--- src/rtl/fetch_unit_if.sv ---
// Fetch-to-ROM and fetch-to-decode signal bundle; master is the fetch unit,
// slave is the environment (ROM, branch unit, decode).
interface fetch_unit_if #(
    parameter int DATA_WIDTH = 16
);
    logic [DATA_WIDTH-1:0] counter;
    logic [DATA_WIDTH-1:0] instruction;
    logic                  redirect_valid;
    logic [DATA_WIDTH-1:0] redirect_pc;
    logic                  out_valid;
    logic                  out_ready;
    logic [DATA_WIDTH-1:0] out_instr;
    logic [DATA_WIDTH-1:0] out_pc;
    logic                  halted;
    logic [DATA_WIDTH-1:0] fetch_count;

    modport master (
        output counter, out_valid, out_instr, out_pc, halted, fetch_count,
        input  instruction, redirect_valid, redirect_pc, out_ready
    );

    modport slave (
        input  counter, out_valid, out_instr, out_pc, halted, fetch_count,
        output instruction, redirect_valid, redirect_pc, out_ready
    );
endinterface

--- src/rtl/fetch_unit.sv ---
// PC/fetch stage: one instruction per cycle, 1-cycle latency from pc to out_valid;
// out_ready low freezes pc and the output register, redirect flushes, halt stops capture.
module fetch_unit #(
    parameter int                    DATA_WIDTH = 16,
    parameter logic [DATA_WIDTH-1:0] RESET_PC   = '0,
    parameter logic [DATA_WIDTH-1:0] HALT_INSTR = '1
) (
    input  logic          clk,
    input  logic          rst,
    fetch_unit_if.master  bus
);
    typedef enum logic {FETCH, HALTED} state_t;

    state_t                state, state_n;
    logic [DATA_WIDTH-1:0] pc, pc_n;
    logic                  out_valid_q, out_valid_n;
    logic [DATA_WIDTH-1:0] out_instr_q, out_instr_n;
    logic [DATA_WIDTH-1:0] out_pc_q, out_pc_n;
    logic                  halted_q, halted_n;
    logic [DATA_WIDTH-1:0] count_q, count_n;
    logic                  xfer;
    logic                  capture;

    assign xfer    = out_valid_q && bus.out_ready;
    assign capture = (state == FETCH) && (!out_valid_q || bus.out_ready);

    assign bus.counter     = pc;
    assign bus.out_valid   = out_valid_q;
    assign bus.out_instr   = out_instr_q;
    assign bus.out_pc      = out_pc_q;
    assign bus.halted      = halted_q;
    assign bus.fetch_count = count_q;

    always_ff @(posedge clk) begin
        if (rst) begin
            state       <= FETCH;
            pc          <= RESET_PC;
            out_valid_q <= 1'b0;
            out_instr_q <= '0;
            out_pc_q    <= '0;
            halted_q    <= 1'b0;
            count_q     <= '0;
        end else begin
            state       <= state_n;
            pc          <= pc_n;
            out_valid_q <= out_valid_n;
            out_instr_q <= out_instr_n;
            out_pc_q    <= out_pc_n;
            halted_q    <= halted_n;
            count_q     <= count_n;
        end
    end

    always_comb begin
        state_n     = state;
        pc_n        = pc;
        out_valid_n = out_valid_q;
        out_instr_n = out_instr_q;
        out_pc_n    = out_pc_q;
        halted_n    = halted_q;
        count_n     = count_q;

        // A transfer in a redirect cycle still reached decode, so it is counted.
        if (xfer && (count_q != '1))
            count_n = count_q + DATA_WIDTH'(1);

        if (bus.redirect_valid) begin
            state_n     = FETCH;
            pc_n        = bus.redirect_pc & ~DATA_WIDTH'(1);
            out_valid_n = 1'b0;
            halted_n    = 1'b0;
        end else begin
            case (state)
                FETCH: begin
                    if (capture) begin
                        out_instr_n = bus.instruction;
                        out_pc_n    = pc;
                        out_valid_n = 1'b1;
                        pc_n        = pc + DATA_WIDTH'(2);
                        if (bus.instruction == HALT_INSTR) begin
                            state_n  = HALTED;
                            halted_n = 1'b1;
                        end
                    end else if (xfer) begin
                        out_valid_n = 1'b0;
                    end
                end
                HALTED: begin
                    if (xfer)
                        out_valid_n = 1'b0;
                end
                default: state_n = FETCH;
            endcase
        end
    end
endmodule
--- src/flat_wrapper.sv ---
// flat-port wrapper written by rule: the top's interface ports become plain ports
module fetch_unit_flat 
#(
    parameter int                    DATA_WIDTH = 16,
    parameter logic [DATA_WIDTH-1:0] RESET_PC   = '0,
    parameter logic [DATA_WIDTH-1:0] HALT_INSTR = '1
)
  (clk, rst, bus_counter, bus_out_valid, bus_out_instr, bus_out_pc, bus_halted, bus_fetch_count, bus_instruction, bus_redirect_valid, bus_redirect_pc, bus_out_ready);
  fetch_unit_if #(.DATA_WIDTH(DATA_WIDTH)) bus_i ();
  input  logic clk;
  input  logic rst;
  output wire logic [$bits(bus_i.counter)-1:0] bus_counter;
  output wire logic [$bits(bus_i.out_valid)-1:0] bus_out_valid;
  output wire logic [$bits(bus_i.out_instr)-1:0] bus_out_instr;
  output wire logic [$bits(bus_i.out_pc)-1:0] bus_out_pc;
  output wire logic [$bits(bus_i.halted)-1:0] bus_halted;
  output wire logic [$bits(bus_i.fetch_count)-1:0] bus_fetch_count;
  input wire logic [$bits(bus_i.instruction)-1:0] bus_instruction;
  input wire logic [$bits(bus_i.redirect_valid)-1:0] bus_redirect_valid;
  input wire logic [$bits(bus_i.redirect_pc)-1:0] bus_redirect_pc;
  input wire logic [$bits(bus_i.out_ready)-1:0] bus_out_ready;
  assign bus_counter = bus_i.counter;
  assign bus_out_valid = bus_i.out_valid;
  assign bus_out_instr = bus_i.out_instr;
  assign bus_out_pc = bus_i.out_pc;
  assign bus_halted = bus_i.halted;
  assign bus_fetch_count = bus_i.fetch_count;
  assign bus_i.instruction = bus_instruction;
  assign bus_i.redirect_valid = bus_redirect_valid;
  assign bus_i.redirect_pc = bus_redirect_pc;
  assign bus_i.out_ready = bus_out_ready;
  fetch_unit #(.DATA_WIDTH(DATA_WIDTH), .RESET_PC(RESET_PC), .HALT_INSTR(HALT_INSTR)) u_core (.clk(clk), .rst(rst), .bus(bus_i));
endmodule
--- config.mk ---
export PLATFORM = asap7
export DESIGN_NAME = fetch_unit_flat
export DESIGN_NICKNAME = d
export VERILOG_FILES = /design/src/rtl/fetch_unit_if.sv /design/src/rtl/fetch_unit.sv /design/src/flat_wrapper.sv
export SDC_FILE = /design/constraint.sdc
export NUM_CORES = 1
export LEC_CHECK = 0
export ABC_AREA = 1
export BUFFER_PORTS_ARGS = -buffer_cell BUFx2_ASAP7_75t_R
export CAP_MARGIN = 10
export CORE_MARGIN = 1.2
export CORE_UTILIZATION = 54
export CORNER = WC
export DETAILED_ROUTE_END_ITERATION = 10
export GPL_TIMING_DRIVEN = 0
export HOLD_SLACK_MARGIN = 2.0
export PLACE_DENSITY = 0.89
export SKIP_LAST_GASP = 1
export SLEW_MARGIN = 20
export SYNTH_ARGS = -nofsm -noshare
export SYNTH_HDL_FRONTEND = slang
export SYNTH_SLANG_ARGS = --single-unit
--- constraint.sdc ---
# times in ps, capacitances in fF
create_clock -name clk -period 565 [get_ports clk]
set_input_delay 84.75 -clock clk [delete_from_list [all_inputs] [get_ports clk]]
set_output_delay 84.75 -clock clk [all_outputs]
set_load 0.5 [all_outputs]
# Word level (Yosys, flattened, before mapping)

Cells that the tools add are included.

Register bits: 67
Input bits: 36

Eq/ne operators: 3
Bitwise logic cells: 2
Reductions and logical operators: 11
Add/sub/neg operators: 2
Muxes and demuxes: 9

Operators by type and width:

| operator                                                        | number |
|---|---|
| 16-bit 2-to-1 mux                                               | 3 |
| 16-bit by 1-bit adder with 16-bit output, second input constant | 1 |
| 16-bit by 2-bit adder with 16-bit output, second input constant | 1 |
| 16-bit == test, second input constant                           | 1 |
| 16-bit inequality test, second input constant                   | 1 |
| 3-bit AND reduction                                             | 2 |
| 1-bit 2-to-1 mux                                                | 5 |
| 2-bit AND reduction                                             | 2 |
| 1-bit logical AND                                               | 3 |
| 2-bit inequality test, second input constant                    | 1 |
| 1-bit NOT                                                       | 2 |
| 1-bit one-hot mux with 2 select lines                           | 1 |
| 2-bit nonzero test                                              | 1 |
| 2-bit OR reduction                                              | 1 |
| 1-bit logical NOT                                               | 1 |
| 1-bit logical OR                                                | 1 |

# Logic depth before layout (Yosys ltp)

Gate-level depths: netlist of the first run.

Word-level depth: 6
Mapped depth: 8
Mapped depth without buffers: 7

# Worst setup path before layout of the first run

OpenSTA, ideal clock, no wires.

Path type: register to register
Start: register u_core.count_q[4], in the netlist u_core.bus.fetch_count[4]
End: register u_core.count_q[7], in the netlist u_core.bus.fetch_count[7]
Library setup time: 29.9 ps
Slack: 160.0 ps
Stages on the path, launching flop included: 8
Data arrival time: 375.2 ps
Period minus slack after synthesis: 405.0 ps
Data required time: 535.1 ps
Path buffers: 1
Path through: DFFHQNx1 -> NOR2x1 -> NAND2x1 -> NOR2x2 -> AOI21x1 -> BUFx6f -> OAI21x1 -> AOI21x1

Cells in the longest elaborated chain, start to end: 2

Ends and longest elaborated chain:

| element                                                                          | line             | source |
|---|---|---|
| from (decl)                                                                      | fetch_unit.sv:20 | `logic [DATA_WIDTH-1:0] count_q, count_n;` |
| from (signal assigned)                                                           | fetch_unit.sv:50 | `count_q <= count_n;` |
| branches (longest 2 deep; another with 16-bit by 1-bit adder with 16-bit output) | --               |  |

Parallel ways; which one is timed is not known.
A chain may end at the register's enable or synchronous reset.

# Final worst setup path of the first run

Start: register u_core.count_q[4], in the netlist u_core.bus.fetch_count[4]
End: register u_core.count_q[13], in the netlist u_core.bus.fetch_count[13]

Same word-level chain as after synthesis.

==> implementation parameters, run 1 <==
Parameter                              Value

Worst hold path
  Origin of the worst min-delay path ... bus_redirect_pc[9]
  Worst min-delay path category ... input port to flop

Finish
  Area added between synthesis and finish ... 21.1%
  Most common cell after layout, fill and taps aside ... BUFx2_ASAP7_75t_R
  Share of post-route cells with drive strength above 1 ... 44.3%
  Final antenna diode count ... 0
  Leading cell types in the layout, fill and taps excluded ... BUFx2_ASAP7_75t_R (127), INVx1_ASAP7_75t_R (74), DFFHQNx1_ASAP7_75t_R (65)
  Final instance count without filler cells ... 630
  Number of nets in the layout ... 589
  Fin area ... roughly 65 sq um
  Share of the core filled with cells in the final layout ... approximately two thirds
  Fill cells ... a little under 500

Placed design
  Instance area at placement ... around 63 sq um
  Count of placed standard cells including taps ... ~610
  Final estimated routing congestion in global placement ... 0.553
  Number of buffers inserted by port buffering ... 97
  Detailed Place HPWL ... 892 um
  Post-place setup slack ... 129 ps

Global routing
  Wire length of the first global-routing pass ... around 1800 um
  Global Route M4 Usage ... between 2 and 3%
  Grt ovf ... 0
  Highest-utilization routing layer at the global route stage ... M2
  Vias in the first global route ... ~3900
  M3 Resource Use GR ... 18.0%
  M2 Track Usage GR ... 20.3%
  Pin count of the biggest net entering global routing ... 13
  GRT Total Usage ... 9.26%

Clocking
  CTS buffer count ... 9
  Post-cts resize count ... 0
  CTS H-tree depth ... 3
  Clock tree from TritonCTS ... done
  Buffer depth of the longest clock path ... 2
  Clock root buffer ... BUFx2_ASAP7_75t_R
  Clk Latency, worst-skew pair ... about 99 ps
  Clock-pin slew reported for the worst setup and hold paths after clock tree synthesis ... around 54 ps
  Hold buffer count at CTS ... 0
  Number of buffers inserted by post-CTS setup repair ... 0
  Number of sinks handled by clock tree synthesis ... 65

Critical path
  Required @ worst endpoint ... 639 ps
  Slowest CP cell ... DFFHQNx1_ASAP7_75t_R
  Critical Path Most Common Cell ... AOI21x1_ASAP7_75t_R
  Arrival time at the worst endpoint ... about 520 ps
  Worst r2r src ... u_core.bus.fetch_count[4]$_SDFFE_PP0P_
  Startpoint type of the worst setup path ... flop
  Max FO, Critical Path ... 10
  Capturing instance or port of the critical path ... u_core.bus.fetch_count[13]$_SDFFE_PP0P_
  Crit-path max cell delay ... 119 ps
  Kind of cell adding the most delay to the critical path ... compound AO/OA/AOI/OAI gates
  Critical path startpoint ... u_core.bus.fetch_count[4]$_SDFFE_PP0P_
  Register-to-register path setup slack ... between 100 and 150 ps
  Depth of the worst register-to-register path ... 7
  Setup Crit Path Kind ... flop to flop
  Number of logic stages on the critical path including buffering ... 7
  Nature of the critical path endpoint ... flop
  Worst-path cell chain ... NOR2x1 -> NAND2x1 -> NOR2x2 -> AOI21x1 -> BUFx6f -> OAI21x1 -> AOI21x1
  Endpoint of the most critical register-to-register path ... u_core.bus.fetch_count[13]$_SDFFE_PP0P_
  Count of buffer and inverter cells on the critical path ... 1

Yosys
  Cell count after synthesis ... 444
  Number of storage elements in the synthesis netlist ... between 60 and 70
  Portion of the post-synthesis area used by sequential elements ... 35.3%
  Mean cell area of the mapped netlist ... roughly 0.12 sq um
  Synthesized area ... ~54 sq um
  Number of synthesis warnings ... 1
  Number of distinct standard cells referenced by the synthesized netlist ... 30

Timing
  Final setup slack of the worst path ... 115 ps
  Final worst clock skew ... 9.83 ps
  Share of the clock period used by the worst path after layout ... between 70 and 80%
  Final Setup Violations ... 0
  Final-layout setup total negative slack ... 0 ps
  Measured slew at the worst slew-check pin ... ~150 ps
  Max Clk Rate ... ~2.2 GHz
  Max transition margin ... about 54%
  Final hold violations ... 0
  RSZ-0062 raised after global routing ... no
  Post-Route Hold Slack ... about 12 ps
  Pins Over Slew Limit ... 0
  Final critical-path required period ... 450 ps

Pwr
  Worst IR Drop VDD ... approximately 1500 uV
  Leak Pwr ... a little over 800 nW
  P per Cell Area ... between 3000 and 4000 nW/um^2
  Post-layout power ... ~250 uW

Drt
  Vias ... between 4000 and 5000
  Routed wirelength normalized by instance count ... about 1.8 um
  Post-Route WL ... around 1100 um
  Detailed Route Iter0 Violations ... 73
  Average via count per standard cell ... ~6.6
  Post-detailed-route DRC marker count ... 0
  Post-route antenna net violation count ... 0
  Router iterations before antenna repair ... 4

Die
  Die W ... between 10 and 15 um
  Total number of placement rows ... 36
  Initial standard-cell utilization of the core ... a little under three fifths
  I/O pin count ... between 100 and 150
  Die Footprint ... about 150 sq um
  Core area ... ~96 sq um
  Vertical die dimension ... 12.4 um

Run
  Max Cap Viol ... 0

Run status
  Outcome ... completed
==> final cells by class <==
| cell class | instances | area, sq um | area share (%) |
|---|---|---|---|
| repair buffers | 97 | 7.07 | 10.9 |
| well taps | 72 | 2.10 | 3.23 |
| multi-input cells | 269 | 28.7 | 44.1 |
| plain buffers | 28 | 2.41 | 3.70 |
| tie cells | 2 | 0.0875 | 0.134 |
| flip-flops and latches | 65 | 19.0 | 29.1 |
| clock buffers | 13 | 1.85 | 2.84 |
| inverters | 81 | 3.66 | 5.62 |
| clock inverters | 3 | 0.277 | 0.426 |
==> Yosys cell counts (all sizes together) <==
master | instances | area [sq um]
INV | 81 | 3.66
DFFHQN | 65 | 19.0
OA21 | 54 | 5.51
NAND2 | 41 | 4.23
NOR2 | 40 | 3.62
AOI21 | 39 | 4.55
BUF | 28 | 2.41
AND2 | 18 | 1.57
AND3 | 12 | 1.05
AO21 | 12 | 1.05
OAI21 | 10 | 1.17
NAND3 | 9 | 1.44
AND4 | 8 | 0.816
XOR2 | 7 | 1.12
OA211 | 5 | 0.583
AOI211 | 4 | 0.700
AO22 | 3 | 0.394
AOI22 | 2 | 0.292
NOR3 | 2 | 0.321
OR2 | 2 | 0.175
OR3 | 1 | 0.0875
TIELO | 1 | 0.0437
==> cells by family after synthesis <==
kind of cell / after synthesis / synth area share [%]
xor+xnor: 7 / 2.09
simple gates: 133 / 24.8
flops: 65 / 35.3
buf+inv: 109 / 11.3
compound gates: 129 / 26.5
other cells: 1 / 0.0814
==> worst min-delay path by stage <==
| stage | slack [ps] | cells after the start | to |
|---|---|---|---|
| 3_3_place_gp | 80 | 1 | u_core.bus.halted$_SDFFE_PP0P_ |
| 4_1_cts | 8 | 3 | u_core.bus.counter[9]$_SDFFE_PP0P_ |
| 2_1_floorplan | 76 | 1 | u_core.bus.halted$_SDFFE_PP0P_ |
| 6_report | 12 | 3 | u_core.bus.counter[9]$_SDFFE_PP0P_ |
| 5_1_grt | 4 | 3 | u_core.bus.counter[9]$_SDFFE_PP0P_ |
| 3_5_place_dp | 81 | 1 | u_core.bus.halted$_SDFFE_PP0P_ |
==> layer usage <==
metal	wire length (um)	share of wire, %	vias to the layer above
M1	-	-	1624
M6	0	0	0
M7	0	0	-
M5	69	6.2	0
M4	118	11	74
M2	402	36	2141
M3	525	47	302
==> power breakdown <==
part           total, mW  internal (mW)  switching, mW
registers          0.116          0.113        0.00296
logic             0.0423         0.0211         0.0206
clock network     0.0929         0.0510         0.0419
total              0.251          0.185         0.0654
==> tightest hold or removal path, delay by kind of cell <==
kind            cells  cell delay [ps]
compound gates      2               29
buf+inv             1               24
==> registers in the layout (all words and copies together), names as in the netlist <==
name and count:
u_core.bus.fetch_count 16, u_core.bus.out_instr 16, u_core.bus.counter 15, u_core.bus.out_pc 15
u_core.bus.halted 1, u_core.bus.out_valid 1, u_core.state 1
Note: power is estimated with default switching activity, not from simulation.
==> inputs of run 2 (changes only) <==
==> constraint.sdc (replaced) <==
# times in ps, capacitances in fF
create_clock -name clk -period 461 [get_ports clk]
set_input_delay 69.15 -clock clk [delete_from_list [all_inputs] [get_ports clk]]
set_output_delay 69.15 -clock clk [all_outputs]
set_load 0.5 [all_outputs]
==> run 2 against run 1 <==
Against the previous run:
- cell area up 0.78%
- sequential share of layout area down 0.23 points
- via count increased by 0.14%
- wire length is 0.45% higher
- fmax rose by 4.9%
- largest cell class unchanged
- highest routed layer unchanged
==> implementation parameters, run 2 (synthesis results as in run 1) <==
Parameter                              Value

Run status
  Outcome ... completed

Global routing
  Vias in the first global route ... 3951 (+0.46%)
  Wire length of the first global-routing pass ... 1810 um (+0.22%)
  Grt ovf ... 0 (unchanged)
  Pin count of the biggest net entering global routing ... 13 (unchanged)
  GRT Total Usage ... 9.27% (+0.014 points)

Drt
  M3 WL ... 530 um (+0.95%)
  Post-detailed-route DRC marker count ... 0 (unchanged)
  Uppermost layer routed ... M5
  Post-Route WL ... 1120 um (+0.45%)
  Average via count per standard cell ... 6.51 (-0.96%)
  Routed length on M2 ... 407 um (+1.2%)
  Vias ... 4147 (+0.14%)
  Router iterations before antenna repair ... 4 (unchanged)
  Wire length on M4 ... 115 um (-2.5%)
  Detailed Route Iter0 Violations ... 79 (+8.2%)
  Routed wirelength normalized by instance count ... 1.76 um (-0.66%)
  Post-route antenna net violation count ... 0 (unchanged)

Critical path
  Arrival time at the worst endpoint ... 503 ps (-21 ps)
  Max FO, Critical Path ... 10 (unchanged)
  Slowest CP cell ... DFFHQNx1_ASAP7_75t_R
  Count of buffer and inverter cells on the critical path ... 3 (+2)
  Critical Path Most Common Cell ... BUFx3_ASAP7_75t_R
  Setup Crit Path Kind ... flop to flop
  Nature of the critical path endpoint ... flop
  Kind of cell adding the most delay to the critical path ... buffers and inverters
  Worst-path cell chain ... OA21x2 -> BUFx2 -> NAND2x1 -> BUFx3 -> BUFx3 -> OR3x1 -> AOI21x1
  Startpoint type of the worst setup path ... flop
  Crit-path max cell delay ... 100 ps (-19 ps)
  Required @ worst endpoint ... 535 ps (-104 ps)

Placed design
  Number of buffers inserted by port buffering ... 97 (unchanged)
  Instance area at placement ... 63.0 sq um (unchanged)
  Final estimated routing congestion in global placement ... 0.553 (unchanged)
  Detailed Place HPWL ... 892 um (unchanged)

Pwr
  Worst IR Drop VDD ... 1870 uV (+23%)
  Leak Pwr ... 820 nW (+1.2%)
  P per Cell Area ... 4700 nW/um^2 (+22%)

Timing
  Pins Over Slew Limit ... 0 (unchanged)
  Final-layout setup total negative slack ... 0 ps (unchanged)
  Share of the clock period used by the worst path after layout ... 93.1% (+13 points)
  Final Setup Violations ... 0 (unchanged)
  Measured slew at the worst slew-check pin ... 114 ps (-33.1 ps)
  Final worst clock skew ... 9.72 ps (-0.111 ps)
  Max Clk Rate ... 2.33 GHz (+4.9%)
  Max transition margin ... 64.5% (+10 points)
  RSZ-0062 raised after global routing ... no
  Final critical-path required period ... 429 ps (-20.9 ps)
  Final hold violations ... 0 (unchanged)

Finish
  Number of nets in the layout ... 596 (+1.2%)
  Leading cell types in the layout, fill and taps excluded ... BUFx2_ASAP7_75t_R (134), INVx1_ASAP7_75t_R (74), DFFHQNx1_ASAP7_75t_R (65)
  Area added between synthesis and finish ... 22.1%
  Most common cell after layout, fill and taps aside ... BUFx2_ASAP7_75t_R
  Fin area ... 65.6 sq um (+0.78%)
  Fill cells ... 482 (+0.21%)
  Share of post-route cells with drive strength above 1 ... 45.0% (+0.69 points)
  Final antenna diode count ... 0 (unchanged)

Clocking
  CTS H-tree depth ... 3 (unchanged)
  Buffer depth of the longest clock path ... 2 (unchanged)
  Clock-pin slew reported for the worst setup and hold paths after clock tree synthesis ... 57 ps (+3 ps)
  CTS buffer count ... 9 (unchanged)
  Number of sinks handled by clock tree synthesis ... 65 (unchanged)
  Clock tree from TritonCTS ... done
  Clk Latency, worst-skew pair ... 99 ps (about the same)
  Clock root buffer ... BUFx2_ASAP7_75t_R
  Post-cts resize count ... 0 (unchanged)

Die
  Total number of placement rows ... 36 (unchanged)
  Vertical die dimension ... 12.4 um (unchanged)
  Die W ... 12.4 um (unchanged)
  Die Footprint ... 153 sq um (unchanged)
  Core area ... 96.1 sq um (unchanged)
  I/O pin count ... 102 (unchanged)
  Initial standard-cell utilization of the core ... 56.0% (unchanged)

Worst hold path
  Worst min-delay path category ... input port to flop

Run
  Max Cap Viol ... 0 (unchanged)
-- run 2: final timing paths --
kind,from,end,slack (ps),depth (start not counted)
worst max-delay path,u_core.bus.out_valid$_SDFF_PP0_,u_core.bus.counter[3]$_SDFFE_PP0P_,32,7
worst max register to register,u_core.bus.out_valid$_SDFF_PP0_,u_core.bus.counter[3]$_SDFFE_PP0P_,32,7
worst min-delay path,bus_redirect_pc[1],u_core.bus.counter[1]$_SDFFE_PP0P_,17,4
worst min register to register,u_core.bus.halted$_SDFFE_PP0P_,u_core.bus.halted$_SDFFE_PP0P_,82,1
-- run 2: report_power, final --
group | leakage (nW) | total [mW] | switching [mW] | internal, mW
Sequential | 177 | 0.142 | 0.00363 | 0.138
Clock | 39.0 | 0.114 | 0.0514 | 0.0625
Combinational | 604 | 0.0525 | 0.0255 | 0.0264
Total | 820 | 0.309 | 0.0805 | 0.227
-- run 2: area by class of cell --
cell class | instances | area [sq um] | share of cell area [%]
buffer | 28 | 2.41 | 3.67
clock buffer | 13 | 1.85 | 2.82
clock inverter | 3 | 0.277 | 0.422
inverter | 81 | 3.66 | 5.58
multi-input combinational | 269 | 28.7 | 43.7
sequential | 65 | 19.0 | 28.9
tap | 72 | 2.10 | 3.20
tie | 2 | 0.0875 | 0.133
timing repair buffer | 104 | 7.58 | 11.6
-- run 2: timing repair --
item,in CTS,in global routing
endpoints found under the setup margin,0,10
hold endpoints to repair,5,0
hold buffers,3,0
setup buffers,0,4
-- run 2: per-stage QoR --
stage / util [%] / setup WS (ps) / total power [mW] / cells / hold slack (ps)
after floorplan: - / 56.0 / 0.183 / 445 / 76.4
after global placement: 65.5 / 28.0 / 0.199 / 614 / 80.2
after detailed placement: 65.5 / 24.8 / 0.199 / 614 / 81.4
after CTS: 68.0 / 10.2 / 0.309 / 633 / 14.3
after global routing: 68.3 / 13.5 / 0.318 / 637 / 6.30
final: 68.3 / 31.9 / 0.309 / 637 / 16.9
-- run 2: worst register-to-register path, delay by kind of cell (launching register included) --
family	cells	stage delay [ps]
and+or+nand+nor	2	90
buffers and inverters	3	154
DFF	1	100
AOI/OAI and AO/OA	2	60
-- run 2: per-layer routing --
metal  vias up  global-route usage, %
M1        1638                      -
M2        2137                   20.3
M3         294                   18.0
M4          78                   2.67
M5           0                   4.40
M6           0                      0
M7           -                      0
==> inputs of run 3 (changes only) <==
--- a/config.mk
+++ b/config.mk
@@ -8,6 +8,7 @@
 export ABC_AREA = 1
 export BUFFER_PORTS_ARGS = -buffer_cell BUFx2_ASAP7_75t_R
 export CAP_MARGIN = 10
+export CORE_ASPECT_RATIO = 1.2
 export CORE_MARGIN = 1.2
 export CORE_UTILIZATION = 54
 export CORNER = WC
==> run 3 against run 2 <==
Against the previous run:
- die area is 0.11% higher
- utilization is 0.89 points higher
- clock power hardly changed
- non-clock buffer count stayed put
- critical path type unchanged
- highest routed layer unchanged
- sequential power hardly changed
- count of clock-buffer cells in the layout stayed put
- flip-flop and latch count stayed put
- largest cell class unchanged
- largest power group unchanged
==> implementation parameters, run 3 (synthesis results as in run 1) <==
Parameter                              Value

Finish
  Number of nets in the layout ... 596 (unchanged)
  Share of post-route cells with drive strength above 1 ... 45.0% (unchanged)
  Share of the core filled with cells in the final layout ... 69.2% (+0.89 points)
  Fill cells ... 514 (+6.6%)
  Final instance count without filler cells ... 643 (+0.94%)
  Most common cell after layout, fill and taps aside ... BUFx2_ASAP7_75t_R
  Area added between synthesis and finish ... 22.2%
  Leading cell types in the layout, fill and taps excluded ... BUFx2_ASAP7_75t_R (134), INVx1_ASAP7_75t_R (74), DFFHQNx1_ASAP7_75t_R (65)
  Final antenna diode count ... 0 (unchanged)
  Fin area ... 65.7 sq um (+0.16%)

Drt
  Routed wirelength normalized by instance count ... 1.81 um (+2.7%)
  Detailed Route Iter0 Violations ... 46 (-42%)
  Average via count per standard cell ... 6.41 (-1.6%)
  Post-Route WL ... 1160 um (+3.7%)
  Post-detailed-route DRC marker count ... 0 (unchanged)
  Routed length on M2 ... 391 um (-3.9%)
  M3 WL ... 610 um (+15%)
  Wire length on M4 ... 94 um (-18%)
  Post-route antenna net violation count ... 0 (unchanged)
  Router iterations before antenna repair ... 2 (-2)
  Vias ... 4121 (-0.63%)

Die
  Vertical die dimension ... 13.3 um (+7.7%)
  Core area ... 95.0 sq um (-1.1%)
  Die W ... 11.5 um (-7.0%)
  Total number of placement rows ... 39 (+8.3%)
  Die Footprint ... 153 sq um (+0.11%)
  Initial standard-cell utilization of the core ... 56.6% (+0.64 points)
  I/O pin count ... 102 (unchanged)

Timing
  RSZ-0062 raised after global routing ... no
  Post-Route Hold Slack ... 21.5 ps (+4.57 ps)
  Max transition margin ... 64.6% (+0.15 points)
  Pins Over Slew Limit ... 0 (unchanged)
  Final-layout setup total negative slack ... 0 ps (unchanged)
  Final critical-path required period ... 434 ps (+4.54 ps)
  Final worst clock skew ... 8.71 ps (-1.01 ps)
  Max Clk Rate ... 2.31 GHz (-1.0%)
  Measured slew at the worst slew-check pin ... 113 ps (-0.492 ps)
  Final setup slack of the worst path ... 27.4 ps (-4.54 ps)
  Final hold violations ... 0 (unchanged)
  Share of the clock period used by the worst path after layout ... 94.1% (+0.98 points)
  Final Setup Violations ... 0 (unchanged)

Clocking
  CTS buffer count ... 9 (unchanged)
  Clock tree from TritonCTS ... done
  Post-cts resize count ... 0 (unchanged)
  Clk Latency, worst-skew pair ... 96 ps (-2 ps)
  Clock-pin slew reported for the worst setup and hold paths after clock tree synthesis ... 60 ps (+2 ps)
  Number of sinks handled by clock tree synthesis ... 65 (unchanged)
  Clock root buffer ... BUFx2_ASAP7_75t_R
  CTS H-tree depth ... 3 (unchanged)
  Buffer depth of the longest clock path ... 2 (unchanged)

Critical path
  Capturing instance or port of the critical path ... u_core.bus.counter[3]$_SDFFE_PP0P_
  Worst r2r src ... u_core.bus.out_valid$_SDFF_PP0_
  Setup Crit Path Kind ... flop to flop
  Kind of cell adding the most delay to the critical path ... buffers and inverters
  Critical Path Most Common Cell ... BUFx3_ASAP7_75t_R
  Endpoint of the most critical register-to-register path ... u_core.bus.counter[3]$_SDFFE_PP0P_
  Worst-path cell chain ... OA21x2 -> BUFx2 -> NAND2x1 -> BUFx3 -> BUFx3 -> OR3x1 -> AOI21x1
  Required @ worst endpoint ... 534 ps (about the same)
  Depth of the worst register-to-register path ... 7 (unchanged)
  Count of buffer and inverter cells on the critical path ... 3 (unchanged)
  Nature of the critical path endpoint ... flop
  Arrival time at the worst endpoint ... 507 ps (+4 ps)
  Critical path startpoint ... u_core.bus.out_valid$_SDFF_PP0_
  Number of logic stages on the critical path including buffering ... 7 (unchanged)
  Max FO, Critical Path ... 10 (unchanged)
  Startpoint type of the worst setup path ... flop
  Slowest CP cell ... DFFHQNx1_ASAP7_75t_R
  Crit-path max cell delay ... 101 ps (about the same)
  Register-to-register path setup slack ... 27 ps (-5 ps)

Global routing
  GRT Total Usage ... 9.21% (-0.061 points)
  Vias in the first global route ... 4082 (+3.3%)
  Highest-utilization routing layer at the global route stage ... M3
  Pin count of the biggest net entering global routing ... 13 (unchanged)
  Wire length of the first global-routing pass ... 1870 um (+3.0%)
  M3 Resource Use GR ... 20.4% (+2.4 points)
  Global Route M4 Usage ... 2.83% (+0.16 points)
  M2 Track Usage GR ... 17.3% (-3.0 points)
  Grt ovf ... 0 (unchanged)

Pwr
  Net switching power figure ... 81.3 uW (+1.0%)
  Leak Pwr ... 818 nW (-0.24%)
  Portion of total power attributed to combinational logic ... 17.2% (+0.2 points)
  Post-layout power ... 306 uW (-0.97%)
  Power Internal ... 223 uW (-1.7%)
  Relative contribution of the clock network to total power ... 36.2% (-0.7 points)
  Sw Ratio ... 26.6% (+0.52 points)
  Portion of total power attributed to sequential cells ... 46.6% (+0.5 points)
  P per Cell Area ... 4650 nW/um^2 (-1.1%)
  Worst IR Drop VDD ... 2240 uV (+20%)

Placed design
  Final estimated routing congestion in global placement ... 0.544 (-1.8%)
  Post-place setup slack ... 19.2 ps (-5.64 ps)
  Number of buffers inserted by port buffering ... 97 (unchanged)
  Instance area at placement ... 63.1 sq um (+0.28%)
  Count of placed standard cells including taps ... 620 (+0.98%)
  Detailed Place HPWL ... 921 um (+3.3%)

Worst hold path
  Worst min-delay path category ... input port to flop

Run status
  Outcome ... completed

Run
  Max Cap Viol ... 0 (unchanged)
run 3: cell count changes in the layout (fill, tap and decap cells not counted):
| cell | delta |
|---|---|
| BUFx10_ASAP7_75t_R | -1 |
| BUFx4f_ASAP7_75t_R | +1 |
| INVx5_ASAP7_75t_R | -1 |
| INVx6_ASAP7_75t_R | +1 |
run 3: how the worst min path moves through the flow:
stage,slack (ps),end,cells after the start,from
finish,21,u_core.bus.out_instr[5]$_SDFFE_PP0P_,3,bus_instruction[5]
CTS,5,u_core.bus.out_pc[15]$_SDFFE_PP0P_,2,rst
floorplan,76,u_core.bus.halted$_SDFFE_PP0P_,1,u_core.bus.halted$_SDFFE_PP0P_
detailed placement,81,u_core.bus.halted$_SDFFE_PP0P_,1,u_core.bus.halted$_SDFFE_PP0P_
global route,15,u_core.bus.out_instr[13]$_SDFFE_PP0P_,3,bus_instruction[13]
global placement,79,u_core.bus.halted$_SDFFE_PP0P_,1,u_core.bus.halted$_SDFFE_PP0P_
run 3: worst register-to-register path, stage by stage (launching register included):
cell	delay [ps]
DFFHQNx1_ASAP7_75t_R	101
OA21x2_ASAP7_75t_R	42
BUFx2_ASAP7_75t_R	46
NAND2x1_ASAP7_75t_R	38
BUFx3_ASAP7_75t_R	53
BUFx3_ASAP7_75t_R	57
OR3x1_ASAP7_75t_R	54
AOI21x1_ASAP7_75t_R	19
run 3: area by class of cell:
class,count,area (sq um),share of cell area (%)
multi-input combinational,269,28.7,43.7
sequential,65,19.0,28.9
timing repair buffer,104,7.58,11.5
inverter,81,3.66,5.57
buffer,28,2.41,3.66
tap,78,2.27,3.46
clock buffer,13,1.76,2.69
clock inverter,3,0.292,0.444
tie,2,0.0875,0.133
run 3: timing repair:
item	4_1_cts	5_1_grt
hold buffers	2	1
setup endpoints to repair	0	6
hold endpoints to repair	2	2
setup buffers	0	4
run 3: power by group through the flow:
stage / Combinational [mW] / Clock [mW] / Sequential (mW)
2_1_floorplan: 0.0355 / 0 / 0.147
3_3_place_gp: 0.0513 / 0 / 0.147
3_5_place_dp: 0.0519 / 0 / 0.148
4_1_cts: 0.0524 / 0.110 / 0.142
5_1_grt: 0.0554 / 0.115 / 0.143
6_report: 0.0526 / 0.111 / 0.142
run 3: per-layer routing:
metal	vias to the layer above	share of wire, %
M7	-	0
M6	0	0
M5	0	5.5
M3	215	53
M1	1638	-
M2	2193	34
M4	75	8.1
